### config.mk
export PLATFORM = ihp-sg13g2
export DESIGN_NAME = switch_endpoint
export DESIGN_NICKNAME = d
export VERILOG_FILES = /design/src/rtl/switch_endpoint.sv
export SDC_FILE = /design/constraint.sdc
export NUM_CORES = 1
export LEC_CHECK = 0
export BUFFER_PORTS_ARGS = -buffer_cell sg13g2_buf_4
export CAP_MARGIN = 20
export CORE_MARGIN = 20
export CORE_UTILIZATION = 30
export CTS_CLUSTER_DIAMETER = 100
export CTS_CLUSTER_SIZE = 4
export DETAILED_ROUTE_END_ITERATION = 8
export HOLD_SLACK_MARGIN = 0.03
export MAX_ROUTING_LAYER = Metal4
export PLACE_DENSITY = 0.53
export SYNTH_ARGS = -nofsm -noshare
export SYNTH_HDL_FRONTEND = slang
export SYNTH_SLANG_ARGS = --single-unit
### constraint.sdc
create_clock -name clk_i -period 1.5 [get_ports clk_i]
set_input_delay 0.3 -clock clk_i [delete_from_list [all_inputs] [get_ports clk_i]]
set_output_delay 0.3 -clock clk_i [all_outputs]
set_load 0.005 [all_outputs]
### src/rtl/switch_endpoint.sv
// Host-side endpoint for one switch port: a TX FIFO drained over the validtx/acktx
// handshake with per-destination backpressure and timeout retry, plus an RX FIFO filled over validrx/ackrx.
module switch_endpoint #(
    parameter int DW      = 4,
    parameter int N       = 4,
    parameter int AW      = 2,
    parameter int DEPTH   = 4,
    parameter int TIMEOUT = 15
) (
    input  logic          clk_i,
    input  logic          rst_i,
    input  logic          tx_wr_i,
    input  logic [DW-1:0] tx_dat_i,
    input  logic [AW-1:0] tx_adr_i,
    output logic          tx_full_o,
    output logic          tx_timeout_o,
    input  logic          rx_rd_i,
    output logic [DW-1:0] rx_dat_o,
    output logic          rx_empty_o,
    output logic          validtx_o,
    output logic [DW-1:0] dat_o,
    output logic [AW-1:0] adr_o,
    input  logic          acktx_i,
    input  logic [N-1:0]  full_array_i,
    input  logic          validrx_i,
    input  logic [DW-1:0] dat_i,
    output logic          ackrx_o,
    output logic          full_o
);

    localparam int PW = $clog2(DEPTH) + 1;
    localparam int CW = $clog2(TIMEOUT + 1);

    typedef enum logic [1:0] {T_IDLE, T_REQ, T_GAP} tx_state_t;
    typedef enum logic [1:0] {R_IDLE, R_ACK, R_WAIT} rx_state_t;

    // ---------------------------------------------------------------- TX FIFO
    logic [AW+DW-1:0] r_tx_mem [DEPTH];
    logic [PW-1:0]    r_tx_wr_ptr;
    logic [PW-1:0]    r_tx_rd_ptr;
    logic [PW-1:0]    w_tx_count;
    logic             w_tx_empty;
    logic             w_tx_full;
    logic             w_tx_push;
    logic             w_tx_pop;
    logic [AW+DW-1:0] w_tx_head;
    logic [AW-1:0]    w_head_adr;
    logic [DW-1:0]    w_head_dat;
    logic             w_dest_full;

    tx_state_t        r_tx_state;
    logic [CW-1:0]    r_tx_cnt;
    logic             r_validtx;
    logic [DW-1:0]    r_dat;
    logic [AW-1:0]    r_adr;
    logic             r_tx_timeout;

    assign w_tx_count  = r_tx_wr_ptr - r_tx_rd_ptr;
    assign w_tx_empty  = (r_tx_wr_ptr == r_tx_rd_ptr);
    assign w_tx_full   = (w_tx_count == PW'(DEPTH));
    assign w_tx_push   = tx_wr_i && !w_tx_full;
    assign w_tx_pop    = (r_tx_state == T_REQ) && acktx_i && !w_tx_empty;
    assign w_tx_head   = r_tx_mem[r_tx_rd_ptr[PW-2:0]];
    assign w_head_adr  = w_tx_head[AW+DW-1:DW];
    assign w_head_dat  = w_tx_head[DW-1:0];
    assign w_dest_full = full_array_i[w_head_adr];

    // NOTE: storage arrays carry no reset; the pointers alone define what is valid.
    always_ff @(posedge clk_i) begin
        if (w_tx_push) begin
            r_tx_mem[r_tx_wr_ptr[PW-2:0]] <= {tx_adr_i, tx_dat_i};
        end
    end

    always_ff @(posedge clk_i) begin
        if (rst_i) begin
            r_tx_wr_ptr <= '0;
            r_tx_rd_ptr <= '0;
        end else begin
            if (w_tx_push) r_tx_wr_ptr <= r_tx_wr_ptr + PW'(1);
            if (w_tx_pop)  r_tx_rd_ptr <= r_tx_rd_ptr + PW'(1);
        end
    end

    // TX sender: offer the head word, retry it after TIMEOUT cycles without an ack
    always_ff @(posedge clk_i) begin
        if (rst_i) begin
            r_tx_state   <= T_IDLE;
            r_tx_cnt     <= '0;
            r_validtx    <= 1'b0;
            r_dat        <= '0;
            r_adr        <= '0;
            r_tx_timeout <= 1'b0;
        end else begin
            // NOTE: pulse outputs default low every cycle and are raised only by the branch that fires them.
            r_tx_timeout <= 1'b0;
            case (r_tx_state)
                T_IDLE: begin
                    if (!w_tx_empty && !w_dest_full) begin
                        r_dat      <= w_head_dat;
                        r_adr      <= w_head_adr;
                        r_validtx  <= 1'b1;
                        r_tx_cnt   <= '0;
                        r_tx_state <= T_REQ;
                    end
                end
                T_REQ: begin
                    if (acktx_i) begin
                        r_validtx  <= 1'b0;
                        r_tx_state <= T_GAP;
                    end else if (r_tx_cnt == CW'(TIMEOUT - 1)) begin
                        r_validtx    <= 1'b0;
                        r_tx_timeout <= 1'b1;
                        r_tx_state   <= T_GAP;
                    end else begin
                        r_tx_cnt <= r_tx_cnt + CW'(1);
                    end
                end
                T_GAP: begin
                    r_tx_cnt   <= '0;
                    r_tx_state <= T_IDLE;
                end
                default: begin
                    r_validtx  <= 1'b0;
                    r_tx_state <= T_IDLE;
                end
            endcase
        end
    end

    // ---------------------------------------------------------------- RX FIFO
    logic [DW-1:0] r_rx_mem [DEPTH];
    logic [PW-1:0] r_rx_wr_ptr;
    logic [PW-1:0] r_rx_rd_ptr;
    logic [PW-1:0] w_rx_count;
    logic          w_rx_empty;
    logic          w_rx_full;
    logic          w_rx_push;
    logic          w_rx_pop;

    rx_state_t     r_rx_state;
    logic          r_ackrx;

    assign w_rx_count = r_rx_wr_ptr - r_rx_rd_ptr;
    assign w_rx_empty = (r_rx_wr_ptr == r_rx_rd_ptr);
    assign w_rx_full  = (w_rx_count == PW'(DEPTH));
    assign w_rx_push  = (r_rx_state == R_IDLE) && validrx_i && !w_rx_full;
    assign w_rx_pop   = rx_rd_i && !w_rx_empty;

    always_ff @(posedge clk_i) begin
        if (w_rx_push) begin
            r_rx_mem[r_rx_wr_ptr[PW-2:0]] <= dat_i;
        end
    end

    always_ff @(posedge clk_i) begin
        if (rst_i) begin
            r_rx_wr_ptr <= '0;
            r_rx_rd_ptr <= '0;
        end else begin
            if (w_rx_push) r_rx_wr_ptr <= r_rx_wr_ptr + PW'(1);
            if (w_rx_pop)  r_rx_rd_ptr <= r_rx_rd_ptr + PW'(1);
        end
    end

    // RX receiver: one capture per delivery, then wait for validrx to drop
    always_ff @(posedge clk_i) begin
        if (rst_i) begin
            r_rx_state <= R_IDLE;
            r_ackrx    <= 1'b0;
        end else begin
            case (r_rx_state)
                R_IDLE: begin
                    if (w_rx_push) begin
                        r_ackrx    <= 1'b1;
                        r_rx_state <= R_ACK;
                    end
                end
                R_ACK: begin
                    r_ackrx    <= 1'b0;
                    r_rx_state <= validrx_i ? R_WAIT : R_IDLE;
                end
                R_WAIT: begin
                    if (!validrx_i) r_rx_state <= R_IDLE;
                end
                default: begin
                    r_ackrx    <= 1'b0;
                    r_rx_state <= R_IDLE;
                end
            endcase
        end
    end

    // ---------------------------------------------------------------- outputs
    assign tx_full_o    = w_tx_full;
    assign tx_timeout_o = r_tx_timeout;
    assign validtx_o    = r_validtx;
    assign dat_o        = r_dat;
    assign adr_o        = r_adr;
    assign ackrx_o      = r_ackrx;
    assign full_o       = w_rx_full;
    assign rx_empty_o   = w_rx_empty;
    assign rx_dat_o     = w_rx_empty ? '0 : r_rx_mem[r_rx_rd_ptr[PW-2:0]];

endmodule

== Word-level counts from Yosys, hierarchy flattened ==
Memory sizes are Yosys's and may differ from the RTL's. A register that Yosys moved wholly into a read port is not among the register bits.
Index checks and enable logic that the tools add are counted.
Storage, ports and cells
  register bits after elaboration: 29
  RAM bits: 40
  input bits: 20
  output and inout port bits: 16
  word-level logic and storage cells: 92
  memories: 2
Operators by class
  add/sub/neg operators: 7
  magnitude comparators: 1
  equality and inequality tests: 15
  mux-type cells: 30
  bitwise gates (word level): 3
  reductions and logical operators: 22
Memories
  r_tx_mem: words 4, bits a word 6, rd ports 1, clocked after memory_dff 1, wr ports 1, RTL line 38  | logic [AW+DW-1:0] r_tx_mem [DEPTH];
  r_rx_mem: words 4, bits a word 4, rd ports 1, clocked after memory_dff 1, wr ports 1, RTL line 132  | logic [DW-1:0] r_rx_mem [DEPTH];
Operator list (number)
  $mux 2: 10
  $mux 4: 4
  $add 3x1->3 const B: 4
  $pmux 4 s3: 1
  $mux 1: 10
  $ne 2x2->1 const B: 5
  $reduce_and 2->1: 4
  $logic_and 1x1->1: 7
  $eq 3x3->1: 2
  $eq 3x3->1 const B: 2
  $pmux 2 s3: 1
  $sub 3x3->3: 2
  $logic_not 1->1: 5
  $add 4x1->4 const B: 1
  $eq 2x1->1 const B: 2
  $eq 2x2->1 const B: 2
  $eq 4x4->1 const B: 1
  $logic_not 2->1: 2
  $pmux 2 s2: 1
  $reduce_and 4->1: 1
  $lt 2x3->1 const B: 1
  $ne 3x2->1 const B: 1
  $not 1->1: 3
  $pmux 1 s3: 1
  other kinds (5): 5

== Logic depth before layout (Yosys ltp) ==
Gate-level depths: netlist of the first run.
  word-level depth: 6
  mapped depth: 7
  mapped depth without buffers: 5

== Least setup slack after synthesis of the first run ==
No wires, ideal clock.
  kind: register -> register
  start: register (tool-made name)
  end: register r_adr[1], in the netlist adr_o[1]
  setup time: 126 ps
  data arrival time: 1150 ps
  required time: 1374 ps
  path slack: 224 ps
  cell stages (with the launch flop): 8
  buffers on the path: 2
  clock period less this slack: 1276 ps
  cells stage by stage: dfrbpq_1 buf_16 mux4_1 mux4_1 nor4_2 buf_8 nand2b_1 a21oi_1
RTL lines
  end signal: assignment: RTL line 101  | r_adr <= w_head_adr;
  end: declaration: RTL line 55  | logic [AW-1:0] r_adr;

== Worst setup path after layout of the first run ==
  start: register r_rx_wr_ptr[1]
  end: output rx_dat_o[1]
Between the ends
  cells in the longest elaborated chain, start to end: 2
Ends and longest elaborated chain
  start: declaration: RTL line 133  | logic [PW-1:0] r_rx_wr_ptr;
  start signal: assignment: RTL line 161  | if (w_rx_push) r_rx_wr_ptr <= r_rx_wr_ptr + PW'(1);
  $eq 3x3->1: RTL line 145  | assign w_rx_empty = (r_rx_wr_ptr == r_rx_rd_ptr);
  $mux 4: RTL line 203  | assign rx_dat_o = w_rx_empty ? '0 : r_rx_mem[r_rx_rd_ptr[PW-2:0]];
  end: declaration: RTL line 18  | output logic [DW-1:0] rx_dat_o,
Every way passes these cells.

==> run metrics, run 1 <==
total power 6.34 mW; placer congestion estimate 0.587; Worst slew margin 0.773; WL Metal4 approximately 40 um; drt first-iter violations 45; Slew Limit Fails 0; footprint of the multi-input gates 0.00233 mm2; most frequent cells in the layout 73 x tiehi, 72 x dfrbpq_1, 41 x mux2_1; share of cells above drive strength 1 0.138; TAP cells 0; Detailed Routing Iterations Pass 1 4; vias in the first global route 2445; failing checks fanout limit; DRC violation count after routing 0; Final Hold Viols 0; static leakage 801 nW; setup TNS 0 ns; Final ANT Viol Nets 0; crit path time final 1.36 ns; TritonCTS clock tree built; nets about 420; syn_area_per_cell around 23 um2; post-synthesis mux area share 0.190; Synthesis Warnings 1; FILL cells between 1000 and 1500; Max Cap Viol 0; WL Metal2 between 5000 and 6000 um; Power Density roughly 800 mW/mm2; CP Class reg -> out; Placement Cell Area slightly above 0.007 mm2; Starting Density 0.307; worst slew pin tran about 0.57 ns; CP endpoint kind output pin; Critical Path AT ~1.1 ns; TritonCTS buffer count 17; Die Ht 183 um; final setup vio count 0; num ports 36; DP HPWL roughly 7000 um; Post-Place Cells 380; die width between 150 and 200 um; first-pass GRT wire length ~15000 um; DR vias 2145; HP Class in -> reg; status complete, but fails checks; Clock Pin Slew Worst Setup and Hold Paths 0.03 ns; CTS Root Cell buf_8; Mapped Area between 0.006 and 0.007 mm2; wire length on Metal3 slightly above 4000 um; vias per inst between 5 and 6; Mapped Cells 270; CTS H-tree lvls 4; VDD IR-drop max about 9.6 mV; gr ovfl total 0; row count 37; largest net degree at the start of global routing 17; port bufs 35; post-synthesis compound-gate area fraction 0.0328; Critical Path RT about 1.2 ns; wire per inst between 20 and 25 um; DRT Wirelength ~9400 um; ant diodes 0; critical path peak fanout 6; top sig layer Metal4; FF+latch count, synth 73; XOR/XNOR Fraction of Synth Area 0.0402; total track usage 0.0568; max-fanout violation count 1; Core Box Area 0.0199 mm2; sequential area share after synthesis 0.583; flip-flop and latch area ~0.0036 mm2; CTS Hold Bufs 0; Worst setup SP type flip-flop; die area between 0.03 and 0.04 mm2; # clock sinks 73; most common cell after layout, fill and taps aside tiehi; post-synthesis simple-gate area fraction 0.117; Clock Latency Late Sink 0.29 ns; Layout area overhead 29.4%; R2R cell count 6; largest family of logic cells by synthesized area multiplexers; final worst path period share 0.908; Design Area, Final between 0.007 and 0.008 mm2; Longest Clk Path Bufs 2; unrepaired setup endpoints after global routing false; Final Non-Filler Cells between 400 and 500; initial antenna violation count 0; f_max about 0.73 GHz; hold depth 2; distinct cell type count after synthesis 28; clock skew approximately 0.0095 ns
[where the power goes]
part           internal, mW  switching [mW]  total [mW]
registers              3.19           0.158        3.35
logic                 0.467           0.252       0.719
clock network          1.61           0.666        2.27
[metal layers]
| layer | global-route usage | vias to the layer above |
|---|---|---|
| Metal1 | - | 1208 |
| Metal2 | 0.102 | 920 |
| Metal3 | 0.0653 | 17 |
| Metal4 | 0 | 0 |
| Metal5 | - | - |
[final timing paths]
check | startpoint | to | slack, ns
max | r_rx_wr_ptr[1] | rx_dat_o[1] | 0.14
min | rst_i | r_tx_cnt[0] | 0.17
max reg2reg | flip-flop | dat_o[3] | 0.14
min reg2reg | r_tx_cnt[3] | r_tx_cnt[3] | 0.30
[worst max-delay path: stages (launching register included)]
cell      delay [ns]
dfrbpq_1        0.23
xnor2_1         0.12
nand3_1         0.13
buf_1           0.13
and2_1          0.08
buf_4           0.07
[logic make-up after synthesis]
logic type             after synthesis
buffers and inverters               25
AND/OR/NAND/NOR                     80
XOR/XNOR                            17
other                                1
multiplexers                        52
flip-flops                          73
AO/OA/AOI/OAI                       22
[Yosys cell counts]
cell type	count	share of area
dfrbpq_1	73	0.58
mux2_1	41	0.12
nor2_1	18	0.021
nand2_1	16	0.019
a21oi_1	15	0.022
inv_1	11	0.0098
mux4_1	11	0.068
buf_1	10	0.012
nand2b_1	10	0.015
xnor2_1	9	0.021
xor2_1	8	0.019
and2_1	7	0.010
nor3_1	7	0.010
nand3_1	6	0.0089
nand4_1	6	0.011
o21ai_1	6	0.0089
and3_1	2	0.0041
buf_2	2	0.0030
nand3b_1	2	0.0041
nor4_1	2	0.0036
a22oi_1	1	0.0018
buf_16	1	0.0074
buf_8	1	0.0038
nor3_2	1	0.0027
nor4_2	1	0.0036
or2_1	1	0.0015
or3_1	1	0.0021
tiehi	1	0.0012
[state kept, by name, indices dropped and copies added (netlist names), named ones only]
signal,flops
r_tx_state,2
r_tx_rd_ptr,3
validtx_o,1
dat_o,4
ackrx_o,1
r_rx_rd_ptr,3
r_rx_wr_ptr,3
adr_o,2
r_tx_mem,24
tx_timeout_o,1
r_tx_wr_ptr,3
r_rx_state,2
r_tx_cnt,4
r_rx_mem,16
[through the flow]
stage	setup WS [ns]	util	hold slack [ns]
4_1_cts	0.0921	0.397	0.162
6_report	0.138	0.398	0.172
5_1_grt	0.00635	0.398	0.159
3_3_place_gp	0.000496	0.357	0.298
3_5_place_dp	0.0144	0.357	0.294
2_1_floorplan	0.224	-	0.272
[timing repair]
action                                  4_1_cts  5_1_grt
gates resized for setup                       1        0
setup buffers                                 0        2
pin swaps                                     0        2
endpoints found under the setup margin        3        2
[layout make-up]
cell class / count / area share
multi-input combinational: 171 / 0.294
sequential: 73 / 0.451
clock inverter: 7 / 0.00480
inverter: 11 / 0.00755
clock buffer: 17 / 0.0945
tie: 73 / 0.0668
timing repair buffer: 54 / 0.0817
Note: power is estimated with default switching activity, not from simulation.
==> run 2, diff against run 1 <==
- CORE_ASPECT_RATIO: default -> 1.25
==> run metrics, run 2 (synthesized netlist as in run 1, its figures left out) <==
status complete, but fails checks; failing checks fanout limit; largest net degree at the start of global routing 17 (unchanged); critical path depth 5 (unchanged); WL Metal4 73 um (+83%); CTS Root Cell buf_8; CP Class reg -> reg; FILL cells 1196 (-1.5%); f_max 0.725 GHz (-1.3%); port bufs 35 (unchanged); TritonCTS clock tree built; Core Box Area 0.0198 mm2 (-0.76%); CP max stage delay 0.46 ns (+0.23 ns); critical-path cell list xnor2_1, nand3b_1, buf_1, nand4_1, mux2_1; CTS H-tree lvls 4 (unchanged); ant diodes 0 (unchanged); wire per inst 23.5 um (+1.4%); Die Ht 200 um (+9.2%); die area 0.0335 mm2 (+0.22%); Slew Limit Fails 0 (unchanged); R2R cell count 5 (-1); Slowest-stage cell, CP nand4_1; Post-Place Cells 380 (unchanged); Layout area overhead 29.6%; Critical Path AT 1.55 ns (+0.49 ns); Longest Clk Path Bufs 2 (unchanged); critical path peak fanout 6 (unchanged); max FFs per register 24 (unchanged); crit path time final 1.38 ns (+0.0173 ns); Worst setup SP type flip-flop; TAP cells 0 (unchanged); worst slew pin tran 0.563 ns (-0.00539 ns); nets 421 (unchanged); Detailed Routing Iterations Pass 1 4 (unchanged); CP Buf/Inv Count 1 (-1); unrepaired setup endpoints after global routing false; first-pass GRT wire length 15500 um (+2.1%); wire length on Metal3 4170 um (+0.92%); Worst slew margin 0.776 (+0.00215); most common cell after layout, fill and taps aside tiehi; DR vias 2178 (+1.5%); TritonCTS buffer count 17 (unchanged); drt first-iter violations 62 (+38%); Final Hold Viols 0 (unchanged); gr ovfl total 0 (unchanged); clock skew 0.00663 ns (-0.00290 ns); total power 6.34 mW (about the same); Worst path top cell family by delay simple AND/OR/NAND/NOR gates; Starting Density 0.310 (+0.00234); static leakage 794 nW (-0.84%); WHS 0.166 ns (-0.00643 ns); Max Cap Viol 0 (unchanged); Critical Path RT 1.67 ns (+0.47 ns); hold depth 2 (unchanged); Final Non-Filler Cells 406 (unchanged); initial antenna violation count 0 (unchanged); placer congestion estimate 0.611 (+4.1%); die width 168 um (-8.2%); CP endpoint kind flip-flop; most frequent cells in the layout 73 x tiehi, 72 x dfrbpq_1, 41 x mux2_1; VDD IR-drop max 9.36 mV (-2.7%); Clock Pin Slew Worst Setup and Hold Paths 0.03 ns (about the same); Clock Latency Late Sink 0.29 ns (about the same); WL Metal2 5310 um (+1.1%); num ports 36 (unchanged); total track usage 0.0587 (+0.00192); Final ANT Viol Nets 0 (unchanged); vias per inst 5.36 (+1.5%); vias in the first global route 2419 (-1.1%); max-fanout violation count 1 (unchanged); final setup vio count 0 (unchanged); Power Density 798 mW/mm2 (-0.22%); DRT Wirelength 9550 um (+1.4%); DRC violation count after routing 0 (unchanged); DP HPWL 7150 um (+0.22%); HP Class in -> reg; # clock sinks 73 (unchanged); row count 41 (+11%); final worst path period share 0.920 (+0.0115); share of cells above drive strength 1 0.148 (+0.00985)
-- run 2: cell types whose count changed in the layout (fill, tap and decap cells not counted) --
cell | previous run | this run
buf_1 | 18 | 14
buf_4 | 35 | 36
buf_2 | 1 | 4
-- run 2: worst register-to-register path: stages (launching register included) --
cell,delay (ns)
dfrbpq_1,0.20
xnor2_1,0.13
nand3b_1,0.13
buf_1,0.11
nand4_1,0.46
mux2_1,0.24
-- run 2: final timing paths --
| path | start | end | slack, ns |
|---|---|---|---|
| setup / recovery | r_tx_rd_ptr[2] | r_tx_mem[2][3] | 0.12 |
| hold / removal | rst_i | ackrx_o | 0.17 |
| setup reg to reg | r_tx_rd_ptr[2] | r_tx_mem[2][3] | 0.12 |
| hold reg to reg | r_tx_cnt[3] | r_tx_cnt[3] | 0.30 |
-- run 2: area by class of cell --
cell class | instances | area, um2 | share of cell area
inverters | 11 | 59.9 | 0.00754
multi-input cells | 171 | 2330 | 0.293
clock inverters | 7 | 38.1 | 0.00480
flip-flops and latches | 73 | 3580 | 0.450
clock buffers | 17 | 749 | 0.0943
tie cells | 73 | 530 | 0.0667
repair buffers | 54 | 660 | 0.0831
-- run 2: report_power, final --
part / internal, mW / switching, mW
Clock: 1.61 / 0.657
Sequential: 3.19 / 0.161
Combinational: 0.469 / 0.252
-- run 2: repair_timing --
item                                    in CTS  in global routing
hold buffers                                 0                  0
pin swaps                                    0                  2
gates resized for setup                      1                  3
setup buffers                                0                  2
endpoints found under the setup margin       6                 13
-- run 2: stage by stage --
stage	utilization	worst slack, ns	cell area [um2]	TNS (ns)
floorplan	-	0.224	6650	0
detailed placement	0.360	-0.0465	7130	-0.158
global placement	0.360	-0.0813	7130	-0.415
finish	0.401	0.121	7940	0
global route	0.401	0.00700	7940	0
CTS	0.400	0.0603	7920	0
-- run 2: routing by layer --
layer,track usage,share of wire
Metal5,-,0
Metal4,0,0.0076
Metal3,0.0662,0.44
Metal2,0.107,0.56
==> run 3, diff against run 2 <==
- ABC_AREA: default -> 1
==> run metrics, run 3 <==
footprint of the multi-input gates 0.00241 mm2 (+3.4%); worst slew pin tran 0.252 ns (-0.310 ns); CP Buf/Inv Count 4 (+3); top-count cell post-synth nand2_1; port bufs 35 (unchanged); Clock Pin Slew Worst Setup and Hold Paths 0.03 ns (about the same); leading area contributor after synthesis dfrbpq_1; setup TNS 0 ns (unchanged); CTS Root Cell buf_8; TritonCTS buffer count 17 (unchanged); Design Area, Final 0.00833 mm2 (+4.8%); critical-path cell list inv_2, a22oi_1, nand4_1, buf_2, inv_1, buf_4; flip-flop and latch area 0.00358 mm2 (unchanged); failing checks fanout limit; static leakage 819 nW (+3.2%); Die Ht 204 um (+1.9%); placer congestion estimate 0.584 (-4.3%); post-synth top area share 0.556 (-0.0271); max FFs per register 24 (unchanged); Slew Limit Fails 0 (unchanged); Synth area leaders dfrbpq_1 56%, nand2_1 8.5%, o21ai_1 6.6%; Clock Latency Late Sink 0.29 ns (about the same); vias per inst 5.18 (-3.4%); most common cell after layout, fill and taps aside tiehi; Post-Place Cells 515 (+36%); Util after Layout 0.402 (about the same); Starting Density 0.310 (+0.000395); CTS H-tree lvls 4 (unchanged); share of cells above drive strength 1 0.157 (+0.00944); Mapped Cells 402 (+49%); HP Class in -> reg; row count 42 (+2.4%); Power Density 747 mW/mm2 (-6.4%); Worst slew margin 0.899 (+0.124); max-fanout violation count 1 (unchanged); DR vias 2835 (+30%); TritonCTS clock tree built; Synthesis Warnings 1 (unchanged); Critical Path AT 1.09 ns (-0.46 ns); die area 0.0348 mm2 (+3.8%); unrepaired setup endpoints after global routing true; DRT Wirelength 11000 um (+15%); num ports 36 (unchanged); drt first-iter violations 108 (+74%); clock skew 0.00648 ns (-0.000149 ns); Slowest-stage cell, CP dfrbpq_1; final worst path period share 0.930 (+0.0102); Worst path top cell family by delay buffers and inverters; gr ovfl total 0 (unchanged); f_max 0.717 GHz (-1.1%); DP HPWL 8450 um (+18%); largest net degree at the start of global routing 17 (unchanged); WHS 0.158 ns (-0.00754 ns); Mapped Area 0.00643 mm2 (+4.9%); # clock sinks 73 (unchanged); Final Hold Viols 0 (unchanged); DRC violation count after routing 0 (unchanged); VDD IR-drop max 6.47 mV (-31%); first-pass GRT wire length 17400 um (+13%); crit path time final 1.39 ns (+0.0153 ns); Final ANT Viol Nets 0 (unchanged); die width 171 um (+1.8%); FF+latch count, synth 73 (unchanged); Post-synth top cells 75 x nand2_1, 73 x dfrbpq_1, 47 x o21ai_1; critical path peak fanout 5 (-1); initial antenna violation count 0 (unchanged); Layout area overhead 29.5% (about the same); total track usage 0.0620 (+0.00327); TAP cells 0 (unchanged); Synth Flop Type dfrbpq_1; Worst setup SP type flip-flop; Placement Cell Area 0.00745 mm2 (+4.5%); Max Cap Viol 0 (unchanged); CP endpoint kind output pin; vias in the first global route 2924 (+21%); CTS Hold Bufs 0 (unchanged); Critical Path RT 1.20 ns (-0.47 ns); distinct cell type count after synthesis 29 (+3.6%); nets 562 (+33%); Longest Clk Path Bufs 2 (unchanged); syn_area_per_cell 16.0 um2 (-30%); sequential area share after synthesis 0.556 (-0.0271); ant diodes 0 (unchanged); Detailed Routing Iterations Pass 1 4 (unchanged); Core Box Area 0.0207 mm2 (+4.7%); most frequent cells in the layout 73 x tiehi, 72 x nand2_1, 72 x dfrbpq_1; final setup vio count 0 (unchanged); CP Class reg -> out; status complete, but fails checks; FILL cells 1309 (+9.4%); wire per inst 20.0 um (-15%); CP max stage delay 0.23 ns (-0.23 ns); Final Non-Filler Cells 547 (+35%)
[run 3: cell count changes in the layout (fill, tap and decap cells not counted), moves of 10 or more]
cell	change
mux2_1	-33
nand2_1	+56
o21ai_1	+41
mux4_1	-11
inv_1	+32
nand3_1	+13
nor2b_1	+16
nand2_2	+10
[run 3: final cells by class]
class / instances / area share
clock buffers: 17 / 0.0900
flip-flops and latches: 73 / 0.430
inverters: 48 / 0.0338
tie cells: 73 / 0.0636
repair buffers: 62 / 0.0891
clock inverters: 7 / 0.00458
multi-input cells: 267 / 0.289
[run 3: metal layers]
| layer | vias to the layer above | wire [um] | GRT usage |
|---|---|---|---|
| Metal1 | 1578 | - | - |
| Metal5 | - | 0 | - |
| Metal3 | 48 | 4430 | 0.0691 |
| Metal4 | 0 | 247 | 0 |
| Metal2 | 1209 | 6280 | 0.115 |
[run 3: power by group]
part	total (mW)	internal, mW	switching (mW)
Sequential	3.24	3.11	0.130
Combinational	0.696	0.353	0.344
Clock	2.28	1.61	0.675
Total	6.22	5.07	1.15
[run 3: repair_timing]
action | in CTS | in global routing
endpoints found under the setup margin | 0 | 26
setup buffers | 0 | 9
hold endpoints to repair | 0 | 0
gates resized for setup | 0 | 10
[run 3: stage by stage]
step | power (mW) | setup slack (ns)
final | 6.22 | 0.105
after global routing | 6.48 | -0.0396
after CTS | 6.27 | 0.0145
after detailed placement | 3.96 | 0.0413
after global placement | 3.95 | 0.0575
after floorplan | 3.71 | 0.331
[run 3: worst paths after layout]
| check | startpoint | end | slack [ns] | cells past startpoint |
|---|---|---|---|---|
| setup / recovery | r_tx_wr_ptr[1] | tx_full_o | 0.11 | 6 |
| hold / removal | acktx_i | tx_timeout_o | 0.16 | 2 |
| setup reg to reg | r_tx_wr_ptr[0] | r_tx_mem[0][3] | 0.12 | 9 |
| hold reg to reg | r_rx_state[1] | r_rx_state[1] | 0.28 | 1 |
[run 3: cells by family (layout without fill, tap and decap cells)]
kind of cell	count (synthesis)	after routing	share of synthesized area
AOI/OAI and AO/OA	76	76	0.109
other	1	73	0.00113
xor gates and xnor gates	2	2	0.00451
and+or+nand+nor	181	181	0.237
DFF	73	73	0.556
muxes	8	8	0.0226
buffers and inverters	61	134	0.0700
